This design was run with modified .lib files in place of the original ASAP7 PDK's. Gate delays, capacitances and power were changed (see the excerpt below), so these are not the results of the original ASAP7. The PDK's .lef, .gds and wire RC files are unchanged.

## src/rtl/muldiv_unit_pkg.sv

```systemverilog
`default_nettype none
// ==========================================================================
// muldiv_unit_pkg : shared core defines (ALU and RV32M op encodings)
// Rev 1.0
// ==========================================================================
package muldiv_unit_pkg;

  localparam int unsigned XLEN = 32;

  typedef enum logic [3:0] {
    ALU_ADD  = 4'd0,
    ALU_SUB  = 4'd1,
    ALU_AND  = 4'd2,
    ALU_OR   = 4'd3,
    ALU_XOR  = 4'd4,
    ALU_SLL  = 4'd5,
    ALU_SRL  = 4'd6,
    ALU_SRA  = 4'd7,
    ALU_SLT  = 4'd8,
    ALU_SLTU = 4'd9
  } control_alu_op_e;

  // Bit 2 separates the divide class from the multiply class.
  typedef enum logic [2:0] {
    MD_MUL    = 3'd0,
    MD_MULH   = 3'd1,
    MD_MULHSU = 3'd2,
    MD_MULHU  = 3'd3,
    MD_DIV    = 3'd4,
    MD_DIVU   = 3'd5,
    MD_REM    = 3'd6,
    MD_REMU   = 3'd7
  } control_muldiv_op_e;

  function automatic logic is_div_op(input control_muldiv_op_e op);
    return op[2];
  endfunction

  function automatic logic is_signed_div(input control_muldiv_op_e op);
    return (op == MD_DIV) || (op == MD_REM);
  endfunction

  function automatic logic is_rem_op(input control_muldiv_op_e op);
    return (op == MD_REM) || (op == MD_REMU);
  endfunction

endpackage
`default_nettype wire

```

## src/rtl/muldiv_divider.sv

```systemverilog
`default_nettype none
// ==========================================================================
// muldiv_divider : 32-step radix-2 restoring divider on unsigned magnitudes
// Rev 1.0
// ==========================================================================
module muldiv_divider
  import muldiv_unit_pkg::*;
(
  input  logic            clk_i,
  input  logic            rst_ni,
  input  logic            start,
  input  logic            abort,
  input  logic [XLEN-1:0] dividend,
  input  logic [XLEN-1:0] divisor,
  output logic            done,
  output logic [XLEN-1:0] quotient,
  output logic [XLEN-1:0] remainder
);

  logic            running;
  logic [4:0]      count;
  logic [XLEN-1:0] quo;
  logic [XLEN-1:0] rem;
  logic [XLEN-1:0] dvs;
  logic [XLEN:0]   rem_shift;
  logic            fits;
  logic [XLEN-1:0] quo_next;
  logic [XLEN-1:0] rem_next;

  // When the divisor fits, the true difference is below 2^32, so a 32-bit subtract suffices.
  always_comb begin
    rem_shift = {rem, quo[XLEN-1]};
    fits      = rem_shift >= {1'b0, dvs};
    quo_next  = {quo[XLEN-2:0], fits};
    rem_next  = fits ? (rem_shift[XLEN-1:0] - dvs) : rem_shift[XLEN-1:0];
  end

  // Results are presented combinationally alongside done so the caller can register them.
  assign done      = running && (count == 5'd31);
  assign quotient  = quo_next;
  assign remainder = rem_next;

  always_ff @(posedge clk_i or negedge rst_ni) begin
    if (!rst_ni) begin
      running <= 1'b0;
      count   <= 5'd0;
      quo     <= '0;
      rem     <= '0;
      dvs     <= '0;
    end else if (abort) begin
      running <= 1'b0;
      count   <= 5'd0;
    end else if (start) begin
      running <= 1'b1;
      count   <= 5'd0;
      quo     <= dividend;
      rem     <= '0;
      dvs     <= divisor;
    end else if (running) begin
      quo   <= quo_next;
      rem   <= rem_next;
      count <= count + 5'd1;
      if (count == 5'd31) begin
        running <= 1'b0;
      end
    end
  end

endmodule
`default_nettype wire

```

## src/rtl/muldiv_unit.sv

```systemverilog
`default_nettype none
// ==========================================================================
// muldiv_unit : RV32M multiply/divide unit (2-cycle mul, 33-cycle div)
// Rev 1.0
// ==========================================================================
module muldiv_unit
  import muldiv_unit_pkg::*;
(
  input  logic               clk_i,
  input  logic               rst_ni,
  input  logic [XLEN-1:0]    a_i,
  input  logic [XLEN-1:0]    b_i,
  input  control_muldiv_op_e ctrl_muldiv_op_i,
  input  logic               valid_i,
  input  logic               flush_i,
  output logic               ready_o,
  output logic               busy_o,
  output logic               valid_o,
  output logic [XLEN-1:0]    result_o
);

  typedef enum logic [1:0] {
    IDLE = 2'd0,
    MUL  = 2'd1,
    DIV  = 2'd2,
    DONE = 2'd3
  } state_e;

  state_e             state;
  state_e             state_next;
  control_muldiv_op_e op_q;
  logic [XLEN-1:0]    a_q;
  logic [XLEN-1:0]    b_q;
  logic [XLEN-1:0]    result_q;
  logic               neg_quo;
  logic               neg_rem;

  logic               accept;
  logic               a_neg;
  logic               b_neg;
  logic [XLEN-1:0]    a_mag;
  logic [XLEN-1:0]    b_mag;
  logic               div_zero;
  logic               div_ovf;
  logic               div_special;
  logic [XLEN-1:0]    special_res;
  logic               div_start;
  logic               div_done;
  logic [XLEN-1:0]    div_quo;
  logic [XLEN-1:0]    div_rem;
  logic [XLEN-1:0]    div_res;
  logic               a_top;
  logic               b_top;
  logic [2*XLEN-1:0]  product;
  logic [XLEN-1:0]    mul_res;

  assign accept = valid_i && (state == IDLE) && !flush_i;

  always_comb begin
    a_neg       = is_signed_div(ctrl_muldiv_op_i) && a_i[XLEN-1];
    b_neg       = is_signed_div(ctrl_muldiv_op_i) && b_i[XLEN-1];
    a_mag       = a_neg ? -a_i : a_i;
    b_mag       = b_neg ? -b_i : b_i;
    div_zero    = (b_i == '0);
    div_ovf     = is_signed_div(ctrl_muldiv_op_i) && (a_i == 32'h8000_0000) && (b_i == '1);
    div_special = div_zero || div_ovf;
    if (div_zero) begin
      special_res = is_rem_op(ctrl_muldiv_op_i) ? a_i : '1;
    end else begin
      special_res = is_rem_op(ctrl_muldiv_op_i) ? '0 : 32'h8000_0000;
    end
  end

  assign div_start = accept && is_div_op(ctrl_muldiv_op_i) && !div_special;

  muldiv_divider u_divider (
    .clk_i     (clk_i),
    .rst_ni    (rst_ni),
    .start     (div_start),
    .abort     (flush_i),
    .dividend  (a_mag),
    .divisor   (b_mag),
    .done      (div_done),
    .quotient  (div_quo),
    .remainder (div_rem)
  );

  assign div_res = is_rem_op(op_q) ? (neg_rem ? -div_rem : div_rem)
                                   : (neg_quo ? -div_quo : div_quo);

  // Sign-extend to 64 bits per operand signedness; the low 64 bits of the product are exact.
  always_comb begin
    a_top   = (op_q != MD_MULHU) && a_q[XLEN-1];
    b_top   = ((op_q == MD_MUL) || (op_q == MD_MULH)) && b_q[XLEN-1];
    product = {{XLEN{a_top}}, a_q} * {{XLEN{b_top}}, b_q};
    mul_res = (op_q == MD_MUL) ? product[XLEN-1:0] : product[2*XLEN-1:XLEN];
  end

  always_ff @(posedge clk_i or negedge rst_ni) begin
    if (!rst_ni) begin
      state <= IDLE;
    end else begin
      state <= state_next;
    end
  end

  always_comb begin
    state_next = state;
    ready_o    = 1'b0;
    busy_o     = 1'b1;
    valid_o    = 1'b0;
    case (state)
      IDLE: begin
        ready_o = 1'b1;
        busy_o  = 1'b0;
        if (accept) begin
          if (!is_div_op(ctrl_muldiv_op_i)) begin
            state_next = MUL;
          end else if (div_special) begin
            state_next = DONE;
          end else begin
            state_next = DIV;
          end
        end
      end
      MUL: state_next = flush_i ? IDLE : DONE;
      DIV: begin
        if (flush_i) begin
          state_next = IDLE;
        end else if (div_done) begin
          state_next = DONE;
        end
      end
      DONE: begin
        valid_o    = 1'b1;
        state_next = IDLE;
      end
      default: state_next = IDLE;
    endcase
  end

  always_ff @(posedge clk_i or negedge rst_ni) begin
    if (!rst_ni) begin
      op_q     <= MD_MUL;
      a_q      <= '0;
      b_q      <= '0;
      neg_quo  <= 1'b0;
      neg_rem  <= 1'b0;
      result_q <= '0;
    end else if (accept) begin
      op_q    <= ctrl_muldiv_op_i;
      a_q     <= a_i;
      b_q     <= b_i;
      neg_quo <= a_neg ^ b_neg;
      neg_rem <= a_neg;
      if (is_div_op(ctrl_muldiv_op_i) && div_special) begin
        result_q <= special_res;
      end
    end else if (!flush_i) begin
      if (state == MUL) begin
        result_q <= mul_res;
      end else if ((state == DIV) && div_done) begin
        result_q <= div_res;
      end
    end
  end

  assign result_o = result_q;

endmodule
`default_nettype wire

```

## config.mk

```make
export PLATFORM = asap7
export DESIGN_NAME = muldiv_unit
export DESIGN_NICKNAME = d
export VERILOG_FILES = /design/src/rtl/muldiv_unit_pkg.sv /design/src/rtl/muldiv_divider.sv /design/src/rtl/muldiv_unit.sv
export SDC_FILE = /design/constraint.sdc
export NUM_CORES = 2
export LEC_CHECK = 0
export ABC_CLOCK_PERIOD_IN_PS = 830
export BC_NLDM_LIB_FILES = /design/modified/asap7sc7p5t_AO_RVT_FF_nldm_211120.lib /design/modified/asap7sc7p5t_INVBUF_RVT_FF_nldm_220122.lib /design/modified/asap7sc7p5t_OA_RVT_FF_nldm_211120.lib /design/modified/asap7sc7p5t_SIMPLE_RVT_FF_nldm_211120.lib /design/modified/asap7sc7p5t_SEQ_RVT_FF_nldm_220123.lib
export BUFFER_PORTS_ARGS = -buffer_cell BUFx2_ASAP7_75t_R
export CORE_ASPECT_RATIO = 0.5
export CORE_UTILIZATION = 35
export CORNER = BC
export DETAILED_ROUTE_END_ITERATION = 7
export MAX_ROUTING_LAYER = M5
export SYNTH_ARGS = -nofsm -noshare
export SYNTH_HDL_FRONTEND = slang
export SYNTH_HIERARCHICAL = 1
export SYNTH_MINIMUM_KEEP_SIZE = 0
export SYNTH_SLANG_ARGS = --single-unit
```

## constraint.sdc

```tcl
# times in ps, capacitances in fF
create_clock -name clk_i -period 830 [get_ports clk_i]
set_input_delay 166 -clock clk_i [delete_from_list [all_inputs] [get_ports clk_i]]
set_output_delay 166 -clock clk_i [all_outputs]
set_load 5 [all_outputs]
```

## asap7_excerpts/config.mk

```make
# Some lines of asap7/config.mk
# The design's config.mk overrides what is set with ?=.
export DONT_USE_CELLS          = *x1p*_ASAP7* *xp*_ASAP7*
export DONT_USE_CELLS          += SDF* ICG*
export PLACE_DENSITY ?= 0.60
export MIN_ROUTING_LAYER       ?= M2
export MIN_CLK_ROUTING_LAYER   ?= M4
export MAX_ROUTING_LAYER       ?= M7
```

## asap7_excerpts/tech.lef

```lef
# Some lines of asap7/lef/asap7_tech_1x_201209.lef
LAYER M1
  TYPE ROUTING ;
  DIRECTION VERTICAL ;
  PITCH 0.036 ;
  WIDTH 0.018 ;
END M1
LAYER M2
  TYPE ROUTING ;
  DIRECTION HORIZONTAL ;
  WIDTH 0.018 ;
  PITCH 0.045 0.036 ;
END M2
LAYER M3
  TYPE ROUTING ;
  DIRECTION VERTICAL ;
  PITCH 0.036 ;
  WIDTH 0.018 ;
END M3
LAYER M4
  TYPE ROUTING ;
  DIRECTION HORIZONTAL ;
  PITCH 0.048 ;
  WIDTH 0.024 ;
END M4
LAYER M5
  TYPE ROUTING ;
  DIRECTION VERTICAL ;
  PITCH 0.048 ;
  WIDTH 0.024 ;
END M5
LAYER M6
  TYPE ROUTING ;
  DIRECTION HORIZONTAL ;
  PITCH 0.064 ;
  WIDTH 0.032 ;
END M6
LAYER M7
  TYPE ROUTING ;
  DIRECTION VERTICAL ;
  PITCH 0.064 ;
  WIDTH 0.032 ;
  TYPE ROUTING ;
  DIRECTION VERTICAL ;
END M7
# Some lines of asap7/lef/asap7sc7p5t_28_R_1x_220121a.lef
SITE asap7sc7p5t
  CLASS CORE ;
  SIZE 0.054 BY 0.270 ;
END asap7sc7p5t
```

## asap7_excerpts/setRC.tcl

```tcl
# Some lines of asap7/setRC.tcl
# Resistance in kohm and capacitance in fF, per um of wire. Final timing uses extracted values instead.
set_layer_rc -layer M2 -resistance 4.62311E-02 -capacitance 1.84542E-01
set_layer_rc -layer M3 -resistance 3.63251E-02 -capacitance 1.53955E-01
set_layer_rc -layer M4 -resistance 2.03083E-02 -capacitance 1.89434E-01
set_layer_rc -layer M5 -resistance 1.93005E-02 -capacitance 1.71593E-01
set_layer_rc -layer M6 -resistance 1.18619E-02 -capacitance 1.76146E-01
set_layer_rc -layer M7 -resistance 1.25311E-02 -capacitance 1.47030E-01
set_wire_rc -signal -resistance 3.23151E-02 -capacitance 1.73323E-01
set_wire_rc -clock -resistance 5.13971E-02 -capacitance 1.44549E-01
```

## asap7_excerpts/modified/cells.lib

```liberty
/* modified .lib (not the original values) */
/* An excerpt, not the whole library; the values are the modified ones that the flow read. Cells:
   for some kinds of gate, the type with the most instances after synthesis. Some cells of the worst
   setup path after layout are included. Some of that path's arcs have their delay table, with only
   the index points near the path's slews and loads. Where several tables fit an arc's edges, the
   slowest sets its delay; tables that set no delay on this path are left out. The other tables are
   samples, cut to their first index points. All files have the units and conditions of the first.
   Other cells, attributes and tables are omitted. */
/* /design/modified/asap7sc7p5t_AO_RVT_FF_nldm_211120.lib (modified) */
library (asap7sc7p5t_AO_RVT_FF_nldm_211120) {
  delay_model : table_lookup;
  capacitive_load_unit (1,ff);
  leakage_power_unit : "1pW";
  time_unit : "1ps";
  voltage_unit : "1V";
  input_threshold_pct_fall : 50;
  input_threshold_pct_rise : 50;
  nom_voltage : 0.77;
  output_threshold_pct_fall : 50;
  output_threshold_pct_rise : 50;
  slew_lower_threshold_pct_fall : 10;
  slew_lower_threshold_pct_rise : 10;
  slew_upper_threshold_pct_fall : 90;
  slew_upper_threshold_pct_rise : 90;
  lu_table_template (delay_template_7x7_x1) {
    variable_1 : input_net_transition;
    variable_2 : total_output_net_capacitance;
  }
  cell (AO21x1_ASAP7_75t_R) {
    area : 0.08748;
    leakage_power () {
      value : 81.1949;
    }
    pin (Y) {
      direction : output;
      function : "(A1 * A2) + (B)";
      timing () {
        related_pin : "A2";
        timing_sense : positive_unate;
        timing_type : combinational;
        cell_rise (delay_template_7x7_x1) {
          index_1 ("20, 40, 80");
          index_2 ("2.88, 5.76, 11.52");
          values ( \
            "18.7873, 25.2122, 37.9198", \
            "21.0949, 27.6774, 40.4285", \
            "24.1671, 30.6924, 43.5469" \
          );
        }
      }
    }
    pin (A1) {
      direction : input;
      capacitance : 0.477406;
    }
    pin (A2) {
      direction : input;
      capacitance : 0.488313;
    }
    pin (B) {
      direction : input;
      capacitance : 0.488537;
    }
  }
}
/* /design/modified/asap7sc7p5t_INVBUF_RVT_FF_nldm_220122.lib (modified) */
library (asap7sc7p5t_INVBUF_RVT_FF_nldm_211120) {
  lu_table_template (delay_template_7x7_x1) {
    variable_1 : input_net_transition;
    variable_2 : total_output_net_capacitance;
  }
  power_lut_template (power_template_7x7_x1) {
    variable_1 : input_transition_time;
    variable_2 : total_output_net_capacitance;
  }
  cell (BUFx2_ASAP7_75t_R) {
    area : 0.0729;
    leakage_power () {
      value : 100.025;
    }
    pin (Y) {
      direction : output;
      function : "A";
    }
    pin (A) {
      direction : input;
      capacitance : 0.438552;
    }
  }
  cell (BUFx3_ASAP7_75t_R) {
    area : 0.08748;
    pin (Y) {
      direction : output;
      function : "A";
      timing () {
        related_pin : "A";
        timing_sense : positive_unate;
        timing_type : combinational;
        cell_rise (delay_template_7x7_x1) {
          index_1 ("10, 20, 40, 80");
          index_2 ("5.76, 11.52, 23.04");
          values ( \
            "11.3052, 14.7018, 21.2835", \
            "13.0524, 16.4214, 23.0054", \
            "15.3987, 18.8268, 25.3816", \
            "18.4761, 21.9172, 28.5114" \
          );
        }
      }
    }
    pin (A) {
      direction : input;
      capacitance : 0.52707;
    }
  }
  cell (INVx1_ASAP7_75t_R) {
    area : 0.04374;
    leakage_power () {
      value : 23.1575;
    }
    pin (Y) {
      direction : output;
      function : "!A";
      timing () {
        related_pin : "A";
        timing_sense : negative_unate;
        timing_type : combinational;
        cell_rise (delay_template_7x7_x1) {
          index_1 ("5, 10, 20");
          index_2 ("0.72, 1.44, 2.88, 5.76, 11.52, 23.04, 46.08");
          values ( \
            "4.83918, 6.67921, 10.2823, 17.3889, 31.5943, 59.9812, 116.614", \
            "6.21629, 8.24607, 11.8329, 18.9765, 33.1533, 61.4583, 118.174", \
            "8.16516, 10.8613, 15.1098, 22.2572, 36.389, 64.628, 121.314" \
          );
        }
      }
      internal_power () {
        related_pin : "A";
        rise_power (power_template_7x7_x1) {
          index_1 ("5, 10, 20");
          index_2 ("0.72, 1.44");
          values ( \
            "0.12333, 0.127019", \
            "0.118746, 0.120966", \
            "0.120347, 0.121214" \
          );
        }
      }
    }
    pin (A) {
      direction : input;
      capacitance : 0.478601;
    }
  }
}
/* /design/modified/asap7sc7p5t_OA_RVT_FF_nldm_211120.lib (modified) */
library (asap7sc7p5t_OA_RVT_FF_nldm_211120) {
  lu_table_template (delay_template_7x7_x1) {
    variable_1 : input_net_transition;
    variable_2 : total_output_net_capacitance;
  }
  cell (OA21x2_ASAP7_75t_R) {
    area : 0.10206;
    leakage_power () {
      value : 119.577;
    }
    pin (Y) {
      direction : output;
      function : "(A1 * B) + (A2 * B)";
      timing () {
        related_pin : "A2";
        timing_sense : positive_unate;
        timing_type : combinational;
        cell_fall (delay_template_7x7_x1) {
          index_1 ("10, 20");
          index_2 ("1.44, 2.88");
          values ( \
            "21.9455, 24.8663", \
            "25.5454, 28.4803" \
          );
        }
      }
    }
    pin (A1) {
      direction : input;
      capacitance : 0.469951;
    }
    pin (A2) {
      direction : input;
      capacitance : 0.492852;
    }
    pin (B) {
      direction : input;
      capacitance : 0.483604;
    }
  }
}
/* /design/modified/asap7sc7p5t_SIMPLE_RVT_FF_nldm_211120.lib (modified) */
library (asap7sc7p5t_SIMPLE_RVT_FF_nldm_250407) {
  lu_table_template (delay_template_7x7) {
    variable_1 : input_net_transition;
    variable_2 : total_output_net_capacitance;
  }
  power_lut_template (power_template_7x7) {
    variable_1 : input_transition_time;
    variable_2 : total_output_net_capacitance;
  }
  cell (AND2x2_ASAP7_75t_R) {
    area : 0.08748;
    cell_leakage_power : 98.7007;
    leakage_power () {
      value : 98.7007;
    }
    pin (Y) {
      direction : output;
      function : "(A * B)";
      timing () {
        related_pin : "B";
        timing_sense : positive_unate;
        timing_type : combinational;
        cell_rise (delay_template_7x7) {
          index_1 ("5, 10, 20, 40");
          index_2 ("1.44, 2.88, 5.76");
          values ( \
            "13.2429, 15.5282, 19.4577", \
            "14.5667, 16.8422, 20.7839", \
            "16.9933, 19.2676, 23.2279", \
            "20.202, 22.5222, 26.5286" \
          );
        }
      }
    }
    pin (A) {
      direction : input;
      capacitance : 0.469387;
    }
    pin (B) {
      direction : input;
      capacitance : 0.478919;
    }
  }
  cell (FAx1_ASAP7_75t_R) {
    area : 0.20412;
    cell_leakage_power : 119.253;
    leakage_power () {
      value : 119.253;
    }
    pin (CON) {
      direction : output;
      function : "(!A * !B) + (!A * !CI) + (!B * !CI)";
      internal_power () {
        related_pin : "CI";
        rise_power (power_template_7x7) {
          index_1 ("5, 10");
          index_2 ("0.72, 1.44");
          values ( \
            "0.451037, 0.454143", \
            "0.444399, 0.44927" \
          );
        }
      }
    }
    pin (SN) {
      direction : output;
      function : "(A * B * !CI) + (A * !B * CI) + (!A * B * CI) + (!A * !B * !CI)";
      timing () {
        related_pin : "A";
        timing_sense : non_unate;
        timing_type : combinational;
        cell_fall (delay_template_7x7) {
          index_1 ("10, 20");
          index_2 ("0.72, 1.44, 2.88, 5.76");
          values ( \
            "24.5625, 32.4676, 48.0892, 79.1187", \
            "26.5707, 34.5555, 50.2309, 81.2909" \
          );
        }
      }
    }
    pin (A) {
      direction : input;
      capacitance : 1.369;
    }
    pin (B) {
      direction : input;
      capacitance : 1.50213;
    }
    pin (CI) {
      direction : input;
      capacitance : 1.10636;
    }
  }
  cell (NAND2x1_ASAP7_75t_R) {
    area : 0.08748;
    cell_leakage_power : 55.4973;
    leakage_power () {
      value : 55.4973;
    }
    pin (Y) {
      direction : output;
      function : "(!A) + (!B)";
      timing () {
        related_pin : "A";
        timing_sense : negative_unate;
        timing_type : combinational;
        cell_rise (delay_template_7x7) {
          index_1 ("5, 10");
          index_2 ("0.72, 1.44, 2.88");
          values ( \
            "6.4366, 8.09848, 11.3289", \
            "7.797, 9.46881, 12.7212" \
          );
        }
      }
    }
    pin (A) {
      direction : input;
      capacitance : 0.776866;
    }
    pin (B) {
      direction : input;
      capacitance : 0.777996;
    }
  }
  cell (NOR2x1_ASAP7_75t_R) {
    area : 0.08748;
    cell_leakage_power : 28.4412;
    leakage_power () {
      value : 28.4412;
    }
    pin (Y) {
      direction : output;
      function : "(!A * !B)";
      timing () {
        related_pin : "B";
        timing_sense : negative_unate;
        timing_type : combinational;
        cell_rise (delay_template_7x7) {
          index_1 ("5, 10, 20, 40, 80");
          index_2 ("0.72, 1.44, 2.88, 5.76");
          values ( \
            "6.80927, 9.04633, 13.3609, 21.8295", \
            "8.37985, 10.7503, 15.1001, 23.6004", \
            "10.3954, 13.5688, 18.66, 27.2025", \
            "13.0956, 17.2206, 23.8683, 34.3027", \
            "16.6348, 22.0354, 30.8113, 44.5084" \
          );
        }
      }
      internal_power () {
        related_pin : "B";
        rise_power (power_template_7x7) {
          index_1 ("5, 10, 20");
          index_2 ("0.72, 1.44, 2.88");
          values ( \
            "0.483705, 0.494883, 0.503874", \
            "0.471276, 0.480547, 0.492764", \
            "0.46908, 0.473784, 0.481575" \
          );
        }
      }
    }
    pin (A) {
      direction : input;
      capacitance : 1.01318;
    }
    pin (B) {
      direction : input;
      capacitance : 1.0269;
    }
  }
  cell (OR2x2_ASAP7_75t_R) {
    area : 0.08748;
    cell_leakage_power : 61.9434;
    leakage_power () {
      value : 61.9434;
    }
    pin (Y) {
      direction : output;
      function : "(A) + (B)";
      timing () {
        related_pin : "A";
        timing_sense : positive_unate;
        timing_type : combinational;
        cell_rise (delay_template_7x7) {
          index_1 ("20, 40, 80");
          index_2 ("1.44, 2.88");
          values ( \
            "15.2166, 17.1194", \
            "18.6691, 20.6096", \
            "23.2775, 25.3212" \
          );
        }
      }
    }
    pin (A) {
      direction : input;
      capacitance : 0.516707;
    }
    pin (B) {
      direction : input;
      capacitance : 0.514838;
    }
  }
  cell (TIEHIx1_ASAP7_75t_R) {
    area : 0.04374;
    cell_leakage_power : 0.951331;
    leakage_power () {
      value : 0.951331;
    }
    pin (H) {
      direction : output;
      function : "1";
    }
  }
  cell (XNOR2x2_ASAP7_75t_R) {
    area : 0.16038;
    cell_leakage_power : 89.5317;
    leakage_power () {
      value : 89.5317;
    }
    pin (Y) {
      direction : output;
      function : "(A * B) + (!A * !B)";
      timing () {
        related_pin : "B";
        timing_sense : negative_unate;
        timing_type : combinational;
        when : "!A";
        cell_fall (delay_template_7x7) {
          index_1 ("20, 40");
          index_2 ("2.88, 5.76");
          values ( \
            "30.5639, 34.8665", \
            "33.2092, 37.4748" \
          );
        }
      }
    }
    pin (A) {
      direction : input;
      capacitance : 0.995661;
    }
    pin (B) {
      direction : input;
      capacitance : 0.933193;
    }
  }
}
/* /design/modified/asap7sc7p5t_SEQ_RVT_FF_nldm_220123.lib (modified) */
library (asap7sc7p5t_SEQ_RVT_FF_nldm_220123) {
  lu_table_template (delay_template_7x7) {
    variable_1 : input_net_transition;
    variable_2 : total_output_net_capacitance;
  }
  cell (DFFASRHQNx1_ASAP7_75t_R) {
    area : 0.37908;
    leakage_power () {
      value : 131.563;
    }
    pin (QN) {
      direction : output;
      function : "IQN";
      timing () {
        related_pin : "CLK";
        timing_sense : non_unate;
        timing_type : rising_edge;
        cell_fall (delay_template_7x7) {
          index_1 ("5, 10, 20");
          index_2 ("2.88, 5.76, 11.52");
          values ( \
            "35.0675, 42.2924, 53.9443", \
            "36.2209, 43.4437, 55.0951", \
            "38.3243, 45.5475, 57.1969" \
          );
        }
      }
    }
    pin (CLK) {
      direction : input;
      capacitance : 0.417616;
    }
    pin (D) {
      direction : input;
      capacitance : 0.517446;
    }
    pin (RESETN) {
      direction : input;
      capacitance : 0.666414;
    }
    pin (SETN) {
      direction : input;
      capacitance : 0.966502;
    }
    ff (IQN,IQNN) {
      clear : "!SETN";
      clocked_on : "CLK";
      next_state : "!D";
      preset : "!RESETN";
    }
  }
}
```

The following results are with the modified .lib, not the original.
# == Yosys cells after proc, flatten, opt, wreduce, memory -nomap -nowiden ==
# Index checks and enable logic that the tools add are counted.
# W data, S select, Z words.
# classes
eq_ne,17
n_mux,36
n_lt_le_gt_ge,1
reduce_logical,30
addsub,6
bitwise_logic,2
multipliers,1
# op_table
operator,count
$mux W32,19
$neg A32 Y32,4
$eq A32 B32 Y1 const B,2
$mul A33 B33 Y64,1
$ge A33 B32 Y1,1
$logic_not A32 Y1,1
$sub A32 B32 Y32,1
$eq A3 B3 Y1 const B,5
$mux W5,3
$logic_and A1 B1 Y1,13
$mux W2,5
$mux W1,8
$pmux W2 S4,1
$reduce_and A2 Y1,3
$reduce_bool A3 Y1,2
$add A5 B1 Y5 const B,1
$eq A5 B5 Y1 const B,1
$logic_or A1 B1 Y1,5
$eq A2 B2 Y1 const B,2
$ne A2 B1 Y1 const B,2
$eq A3 B1 Y1 const B,1
$logic_not A3 Y1,1
$ne A3 B2 Y1 const B,1
$ne A3 B3 Y1 const B,1
other kinds (8),9
# word_totals
ff_bits,205
inputBits,71

# == Longest topological paths before layout ==
# logic_depth
word_depth,9
depth_mapped,36
depth_no_buf,30

# == Cells and area by module ==
# The synthesis kept the hierarchy.
# by_module_without_submodules
mod,area_per_inst_um2,cells_per_inst,instances
muldiv_unit,678.859,6450,1
muldiv_divider,116.655,879,1

# == Least setup slack after synthesis ==
# Ideal clock, no wire load.
# synth_path
kind,register -> register
startpoint,reg b_q[1]
endpoint,"reg result_q[23], in the netlist result_o[23]"
path_stages_with_launch,29
t_required_ps,818.9
path_buffers,2
arrival_time_ps,656.9
setup_time_ps,11.1
slack_ps,162.0
synth_period_minus_slack_ps,668.0
path_cell_list,DFFASRHQNx1 BUFx2 XOR2x2 XOR2x2 OR2x2 BUFx2 FAx1 AO21x1 OA21x2 NOR2x1 XNOR2x2 INVx1 XNOR2x2 FAx1 INVx1 FAx1 INVx1 FAx1 INVx1 FAx1 XOR2x2 AND2x2 AND3x1 OAI21x1 OA211x2 OA21x2 XNOR2x2 OA211x2 OA22x2
# synth_between
elab_chain_len,5
# synth_lines
element,line_no,rtl
"start, declared",muldiv_unit.sv:33,logic [XLEN-1:0] b_q;
"start signal, assigned",muldiv_unit.sv:153,b_q <= b_i;
$mul A33 B33 Y64,muldiv_unit.sv:95,"product = {{XLEN{a_top}}, a_q} * {{XLEN{b_top}}, b_q};"
$mux W32,muldiv_unit.sv:96,mul_res = (op_q == MD_MUL) ? product[XLEN-1:0] : product[2*XLEN-1:XLEN];
$mux W32,muldiv_unit.sv:160,if (state == MUL) begin
$mux W32,muldiv_unit.sv:159,end else if (!flush_i) begin
$mux W32,muldiv_unit.sv:150,end else if (accept) begin
"end signal, assigned",muldiv_unit.sv:157,result_q <= special_res;
"end signal, assigned",muldiv_unit.sv:161,result_q <= mul_res;
"end signal, assigned",muldiv_unit.sv:163,result_q <= div_res;
"end, declared",muldiv_unit.sv:34,logic [XLEN-1:0] result_q;
# No other way between the ends. The select of a mux whose other input is x is not followed.
# A chain may end at the register's enable or synchronous reset.

# == Worst setup path in the final report ==
# layout_path
startpoint,reg op_q[1]
endpoint,"reg result_q[23], in the netlist result_o[23]"
# layout_between
elab_chain_len,8
elab_cells_between_ends,16
classes_between,mul (1); eq/ne (4); mux (6); reduce/logical (5)
# layout_lines
element,line_no,rtl
"start, declared",muldiv_unit.sv:31,control_muldiv_op_e op_q;
"start signal, assigned",muldiv_unit.sv:151,op_q <= ctrl_muldiv_op_i;
$eq A3 B1 Y1 / $logic_not A3 Y1 (equally long branches),"muldiv_unit.sv:94, muldiv_unit.sv:96",
$logic_or A1 B1 Y1,muldiv_unit.sv:94,b_top = ((op_q == MD_MUL) || (op_q == MD_MULH)) && b_q[XLEN-1];
$logic_and A1 B1 Y1,muldiv_unit.sv:94,
$mul A33 B33 Y64,muldiv_unit.sv:95,
$mux W32,muldiv_unit.sv:96,
$mux W32 (*),muldiv_unit.sv:160,
$mux W32 (*),muldiv_unit.sv:159,
$mux W32 (*),muldiv_unit.sv:150,
# Mark *: on every way between the ends. The rest lies on a longest branch, timed or not. The select of a mux whose other input is x is not followed.

# == The excerpt's cells in the synthesized netlist ==
# synth_cell_usage
lib_cell,count,area_um2
INVx1,1979,86.561
NOR2x1,1132,99.027
FAx1,1027,209.631
BUFx2,494,36.013
XNOR2x2,335,53.727
AO21x1,288,25.194
DFFASRHQNx1,205,77.711
AND2x2,205,17.933
OR2x2,201,17.583
NAND2x1,188,16.446
OA21x2,175,17.860
BUFx3,15,1.312
TIEHIx1,2,0.087
types not in the excerpt (35),1083,136.425
all cells,7329,795.514

# == Cell delays on the worst setup path of the routed design ==
# With extracted wires. A load is pins plus wire; the timer also models wire resistance, so a delay can differ from the table's value at that load.
# layout_path_start
kind,register -> register
launch_clk_at_ps,39.2
# layout_path_arcs
lib_cell,arc,edges,wire_delay_in_ps,input_slew_ps,output_load_fF,cell_delay_ps,out_arrival_ps
DFFASRHQNx1,CLK to QN,rise to fall,0.0,6.3,6.19,43.2,82.4
NOR2x1,B to Y,fall to rise,0.5,33.0,0.61,11.5,94.5
BUFx3,A to Y,rise to rise,0.0,14.6,9.51,12.2,106.7
AO21x1,A2 to Y,rise to rise,4.8,21.3,7.56,28.4,139.9
BUFx3,A to Y,rise to rise,1.1,42.9,11.67,17.3,158.3
OR2x2,A to Y,rise to rise,4.5,23.1,2.88,17.6,180.4
FAx1,CI to CON,rise to fall,0.2,10.0,2.68,17.8,198.4
AO21x1,B to Y,fall to fall,0.3,30.3,0.55,16.2,214.9
OA21x2,B to Y,fall to fall,0.0,5.7,1.19,14.8,229.7
NOR2x1,B to Y,fall to rise,0.1,8.9,2.49,13.4,243.2
XNOR2x2,B to Y,rise to fall,0.3,22.3,3.59,31.6,275.1
INVx1,A to Y,fall to rise,0.4,15.5,14.88,41.3,316.8
[... 6 more ...],n/a,n/a,n/a,n/a,n/a,n/a,n/a
FAx1,B to SN,rise to fall,0.1,14.2,0.52,22.6,512.2
INVx1,A to Y,fall to rise,0.0,15.0,1.42,9.5,521.7
FAx1,A to SN,rise to fall,0.1,11.7,2.65,45.6,567.4
XOR2x2,B to Y,fall to rise,0.2,48.8,3.37,37.7,605.3
AND2x2,B to Y,rise to rise,0.5,15.8,2.25,17.2,623.0
AND3x1,A to Y,rise to rise,0.1,10.0,1.99,19.6,642.7
OAI21x1,B to Y,rise to fall,0.1,15.1,1.19,11.9,654.7
OA211x2,B to Y,fall to fall,0.1,14.1,1.81,34.9,689.8
OA21x2,A2 to Y,fall to fall,0.2,14.6,0.92,22.5,712.4
XNOR2x2,B to Y,fall to rise,0.1,8.1,0.51,19.9,732.4
OA211x2,A2 to Y,rise to rise,0.0,6.3,0.91,21.8,754.2
OA22x2,B1 to Y,rise to rise,0.1,15.9,0.59,21.0,775.3
# layout_capture
arrival_time_ps,775.4
t_required_ps,859.5
slack_ps,84.1

The following results are with the modified .lib, not the original.
==> impl_metrics.xml <==
<?xml version="1.0" encoding="UTF-8"?>
<metrics>
  <group name="floorplanning">
    <metric name="core_area" unit="µm²">2256</metric>
    <metric name="boundaryPins" unit="">106</metric>
    <metric name="die_area" unit="µm²">2479</metric>
    <metric name="fp.dieW" unit="µm">69.42</metric>
    <metric name="floorplan.initialDensity" unit="%">35.26</metric>
    <metric name="core.rowCount" unit="">124</metric>
    <metric name="die_height" unit="µm">35.71</metric>
  </group>
  <group name="grt">
    <metric name="grt_max_degree" unit="">115</metric>
    <metric name="grt_first_pass_wirelength" unit="µm">32220</metric>
    <metric name="grt_overflow" unit="">0</metric>
    <metric name="grt_pass1_vias" unit="">52100</metric>
    <metric name="globalRouteTotalUtil" unit="%">13.79</metric>
  </group>
  <group name="cts">
    <metric name="cts_inserted_buffers" unit="">18</metric>
    <metric name="cts_sinks" unit="">205</metric>
    <metric name="hold_bufs_inserted_after_cts" unit="">0</metric>
    <metric name="cts_root_buf" unit="">BUFx16f_ASAP7_75t_R</metric>
    <metric name="clock_latency" unit="ps">43</metric>
    <metric name="reg_clk_slew_reported_paths" unit="ps">8</metric>
    <metric name="post_cts.resized_instances" unit="">0</metric>
    <metric name="cts.repair_timing.setup_buffer_count" unit="">0</metric>
    <metric name="cts_tree" unit="">built</metric>
    <metric name="htree_levels" unit="">1</metric>
    <metric name="clk_path_buf_depth" unit="">3</metric>
  </group>
  <group name="placement">
    <metric name="finalWeightedCongestion" unit="">0.7092</metric>
    <metric name="io_buffers" unit="">105</metric>
    <metric name="placement_cell_area" unit="µm²">797.0</metric>
    <metric name="detail_placement_hpwl" unit="µm">18400</metric>
  </group>
  <group name="sta">
    <metric name="max_freq" unit="MHz">1341</metric>
    <metric name="tightest_slew" unit="ps">329.5</metric>
    <metric name="finalHoldViolCount" unit="">0</metric>
    <metric name="layout_worst_path_cycle_share" unit="%">89.86</metric>
    <metric name="timing.hold.ws" unit="ps">28.25</metric>
    <metric name="maxSlewViolCount" unit="">14</metric>
    <metric name="timing.clock.skew" unit="ps">6.446</metric>
    <metric name="setup_viol_count_final" unit="">0</metric>
    <metric name="grt_setup_unrepaired" unit="">no</metric>
    <metric name="slew_headroom" unit="%">-2.970</metric>
    <metric name="final.setup.tns" unit="ps">0</metric>
    <metric name="post-route-min-period" unit="ps">745.9</metric>
  </group>
  <group name="cells_and_area">
    <metric name="final_net_count" unit="">8373</metric>
    <metric name="n_antenna_cell" unit="">0</metric>
    <metric name="proportion_of_layout_cells_with_a_drive_suffix_above_1" unit="%">23.04</metric>
    <metric name="syn2layout_area_growth" unit="%">1.435</metric>
    <metric name="final_area" unit="µm²">806.9</metric>
  </group>
  <group name="synth">
    <metric name="async_flop_share" unit="%">100.0</metric>
    <metric name="synthesis.area" unit="µm²">795.5</metric>
    <metric name="synthDominantAreaCellType" unit="">FAx1_ASAP7_75t_R</metric>
    <metric name="dominantRegCellSynth" unit="">DFFASRHQNx1_ASAP7_75t_R</metric>
    <metric name="fraction_of_synthesized_cell_area_taken_by_the_top_area_cell_type" unit="%">26.35</metric>
    <metric name="ys_seq_area_share" unit="%">9.769</metric>
    <metric name="post_synth_num_cell_types" unit="">48</metric>
    <metric name="synthMostInstantiatedCell" unit="">INVx1_ASAP7_75t_R</metric>
    <metric name="ys_top_cells_by_area" unit="">FAx1_ASAP7_75t_R 26%, NOR2x1_ASAP7_75t_R 12%, INVx1_ASAP7_75t_R 11%</metric>
    <metric name="yosys_register_bits" unit="">205</metric>
    <metric name="synthesized_area_per_cell" unit="µm²">0.1085</metric>
    <metric name="ys_top_cells_by_count" unit="">1979 x INVx1_ASAP7_75t_R, 1132 x NOR2x1_ASAP7_75t_R, 1027 x FAx1_ASAP7_75t_R</metric>
    <metric name="instance_count_of_the_mapped_netlist" unit="">7329</metric>
    <metric name="synth.yosys.warnings" unit="">33</metric>
  </group>
  <group name="critical_path">
    <metric name="setup.worst_path.end_class" unit="">flop</metric>
    <metric name="cp_data_arrival_time" unit="ps">775</metric>
    <metric name="critPathMaxStageDelay" unit="ps">62</metric>
    <metric name="timing.critical_path.slowest_stage_cell" unit="">XNOR2x2_ASAP7_75t_R</metric>
    <metric name="critical_path.startpoint_type" unit="">flop</metric>
    <metric name="worst-endpoint-required" unit="ps">860</metric>
    <metric name="critical_path_class" unit="">reg2reg</metric>
    <metric name="cpMostUsedCell" unit="">FAx1_ASAP7_75t_R</metric>
    <metric name="cp_max_fo" unit="">15</metric>
  </group>
  <group name="hold_path">
    <metric name="hp-class" unit="">reg2reg</metric>
  </group>
  <group name="run">
    <metric name="max_cap_viol_count" unit="">0</metric>
  </group>
  <group name="route">
    <metric name="route.detailed.wl_per_inst" unit="µm">2.861</metric>
    <metric name="wl" unit="µm">21920</metric>
    <metric name="viasPerCell" unit="">7.501</metric>
    <metric name="detail-route-antenna-nets" unit="">0</metric>
    <metric name="drt_iter0_drc" unit="">1598</metric>
    <metric name="via_count" unit="">57470</metric>
    <metric name="drtPass1Iterations" unit="">4</metric>
    <metric name="detail_route.drc_violations" unit="">0</metric>
  </group>
  <group name="run_status">
    <metric name="violations" unit="">slew limit</metric>
    <metric name="outcome" unit="">complete, but fails checks</metric>
  </group>
</metrics>
metal layers:
layer  vias up  global-route usage, %  wire length, µm
M7           -                      -                0
M1       18890                      -                -
M2       34000                  25.79             7863
M4         267                  3.031             2964
M5           0                  1.266              453
M6           0                      -                0
M3        4308                  21.47            10640
cell families (layout without fill, tap and decap cells):
kind of cell / after synthesis / count (layout) / share of synthesized area, %
flops: 205 / 205 / 9.769
compound gates: 859 / 859 / 11.85
buf+inv: 2501 / 2256 / 15.80
simple gates: 2063 / 2063 / 23.03
other cells: 2 / 205 / 0.01100
xor+xnor: 564 / 564 / 11.40
fa+ha+maj: 1135 / 1135 / 28.13
cell usage in the layout (no fill, tap or decap), drive strengths merged, types with 175 or more instances in the layout:
master / Yosys / layout
AND2: 207 / 207
AO21: 288 / 288
BUF: 518 / 264
DFFASRHQN: 205 / 205
FA: 1027 / 1027
INV: 1983 / 1990
NAND2: 188 / 188
NOR2: 1132 / 1132
OA21: 175 / 175
OR2: 201 / 201
TIEHI: 2 / 205
XNOR2: 353 / 353
XOR2: 211 / 211
worst paths after layout:
path	slack, ps	cells after the start	startpoint	endpoint
worst min register to register	28	1	result_o[25]$_DFFE_PN0P_	result_o[25]$_DFFE_PN0P_
worst max register to register	84	28	op_q[1]$_DFFE_PN0P_	result_o[23]$_DFFE_PN0P_
worst max-delay path	84	28	op_q[1]$_DFFE_PN0P_	result_o[23]$_DFFE_PN0P_
min in group asynchronous	136	1	rst_ni	result_o[29]$_DFFE_PN0P_
max in group asynchronous	498	3	rst_ni	u_divider/rem[21]$_DFFE_PN0P_
worst min-delay path	28	1	result_o[25]$_DFFE_PN0P_	result_o[25]$_DFFE_PN0P_
through the flow:
stage               worst slack, ps  instances  util [%]
global route                  58.47       7661     35.76
finish                        84.12       7661     35.76
CTS                           102.7       7661     35.76
detailed placement            97.25       7629     35.33
floorplan                     162.0       7532         -
global placement              107.2       7629     35.33
worst max-delay path: cells and delay by family (launching register included):
family / cells / cell delay, ps
DFF: 1 / 43
AOI/OAI and AO/OA: 8 / 172
xor gates and xnor gates: 4 / 151
adders and majority gates: 5 / 163
buffers and inverters: 6 / 104
and+or+nand+nor: 5 / 79
cell type report:
| cell class | count | area [µm²] |
|---|---|---|
| Clock buffer | 23 | 8.661 |
| Clock inverter | 9 | 1.225 |
| Fill cell | 11230 | 1449 |
| Inverter | 1983 | 86.82 |
| Multi-Input combinational cell | 4621 | 592.1 |
| Sequential cell | 205 | 77.71 |
| Tap cell | 374 | 10.91 |
| Tie cell | 205 | 8.967 |
| Timing Repair Buffer | 241 | 20.54 |
flip-flops by register name, indices dropped and copies added (netlist names):
signal             cells
op_q                   3
a_q                   32
u_divider/count        5
u_divider/dvs         32
neg_rem                1
b_q                   32
result_o              32
u_divider/rem         32
state                  2
u_divider/quo         32
u_divider/running      1
neg_quo                1
Power is left out: the tool's default activity adds up to more than one toggle a clock period on the data nets, which glitch-free logic cannot reach.
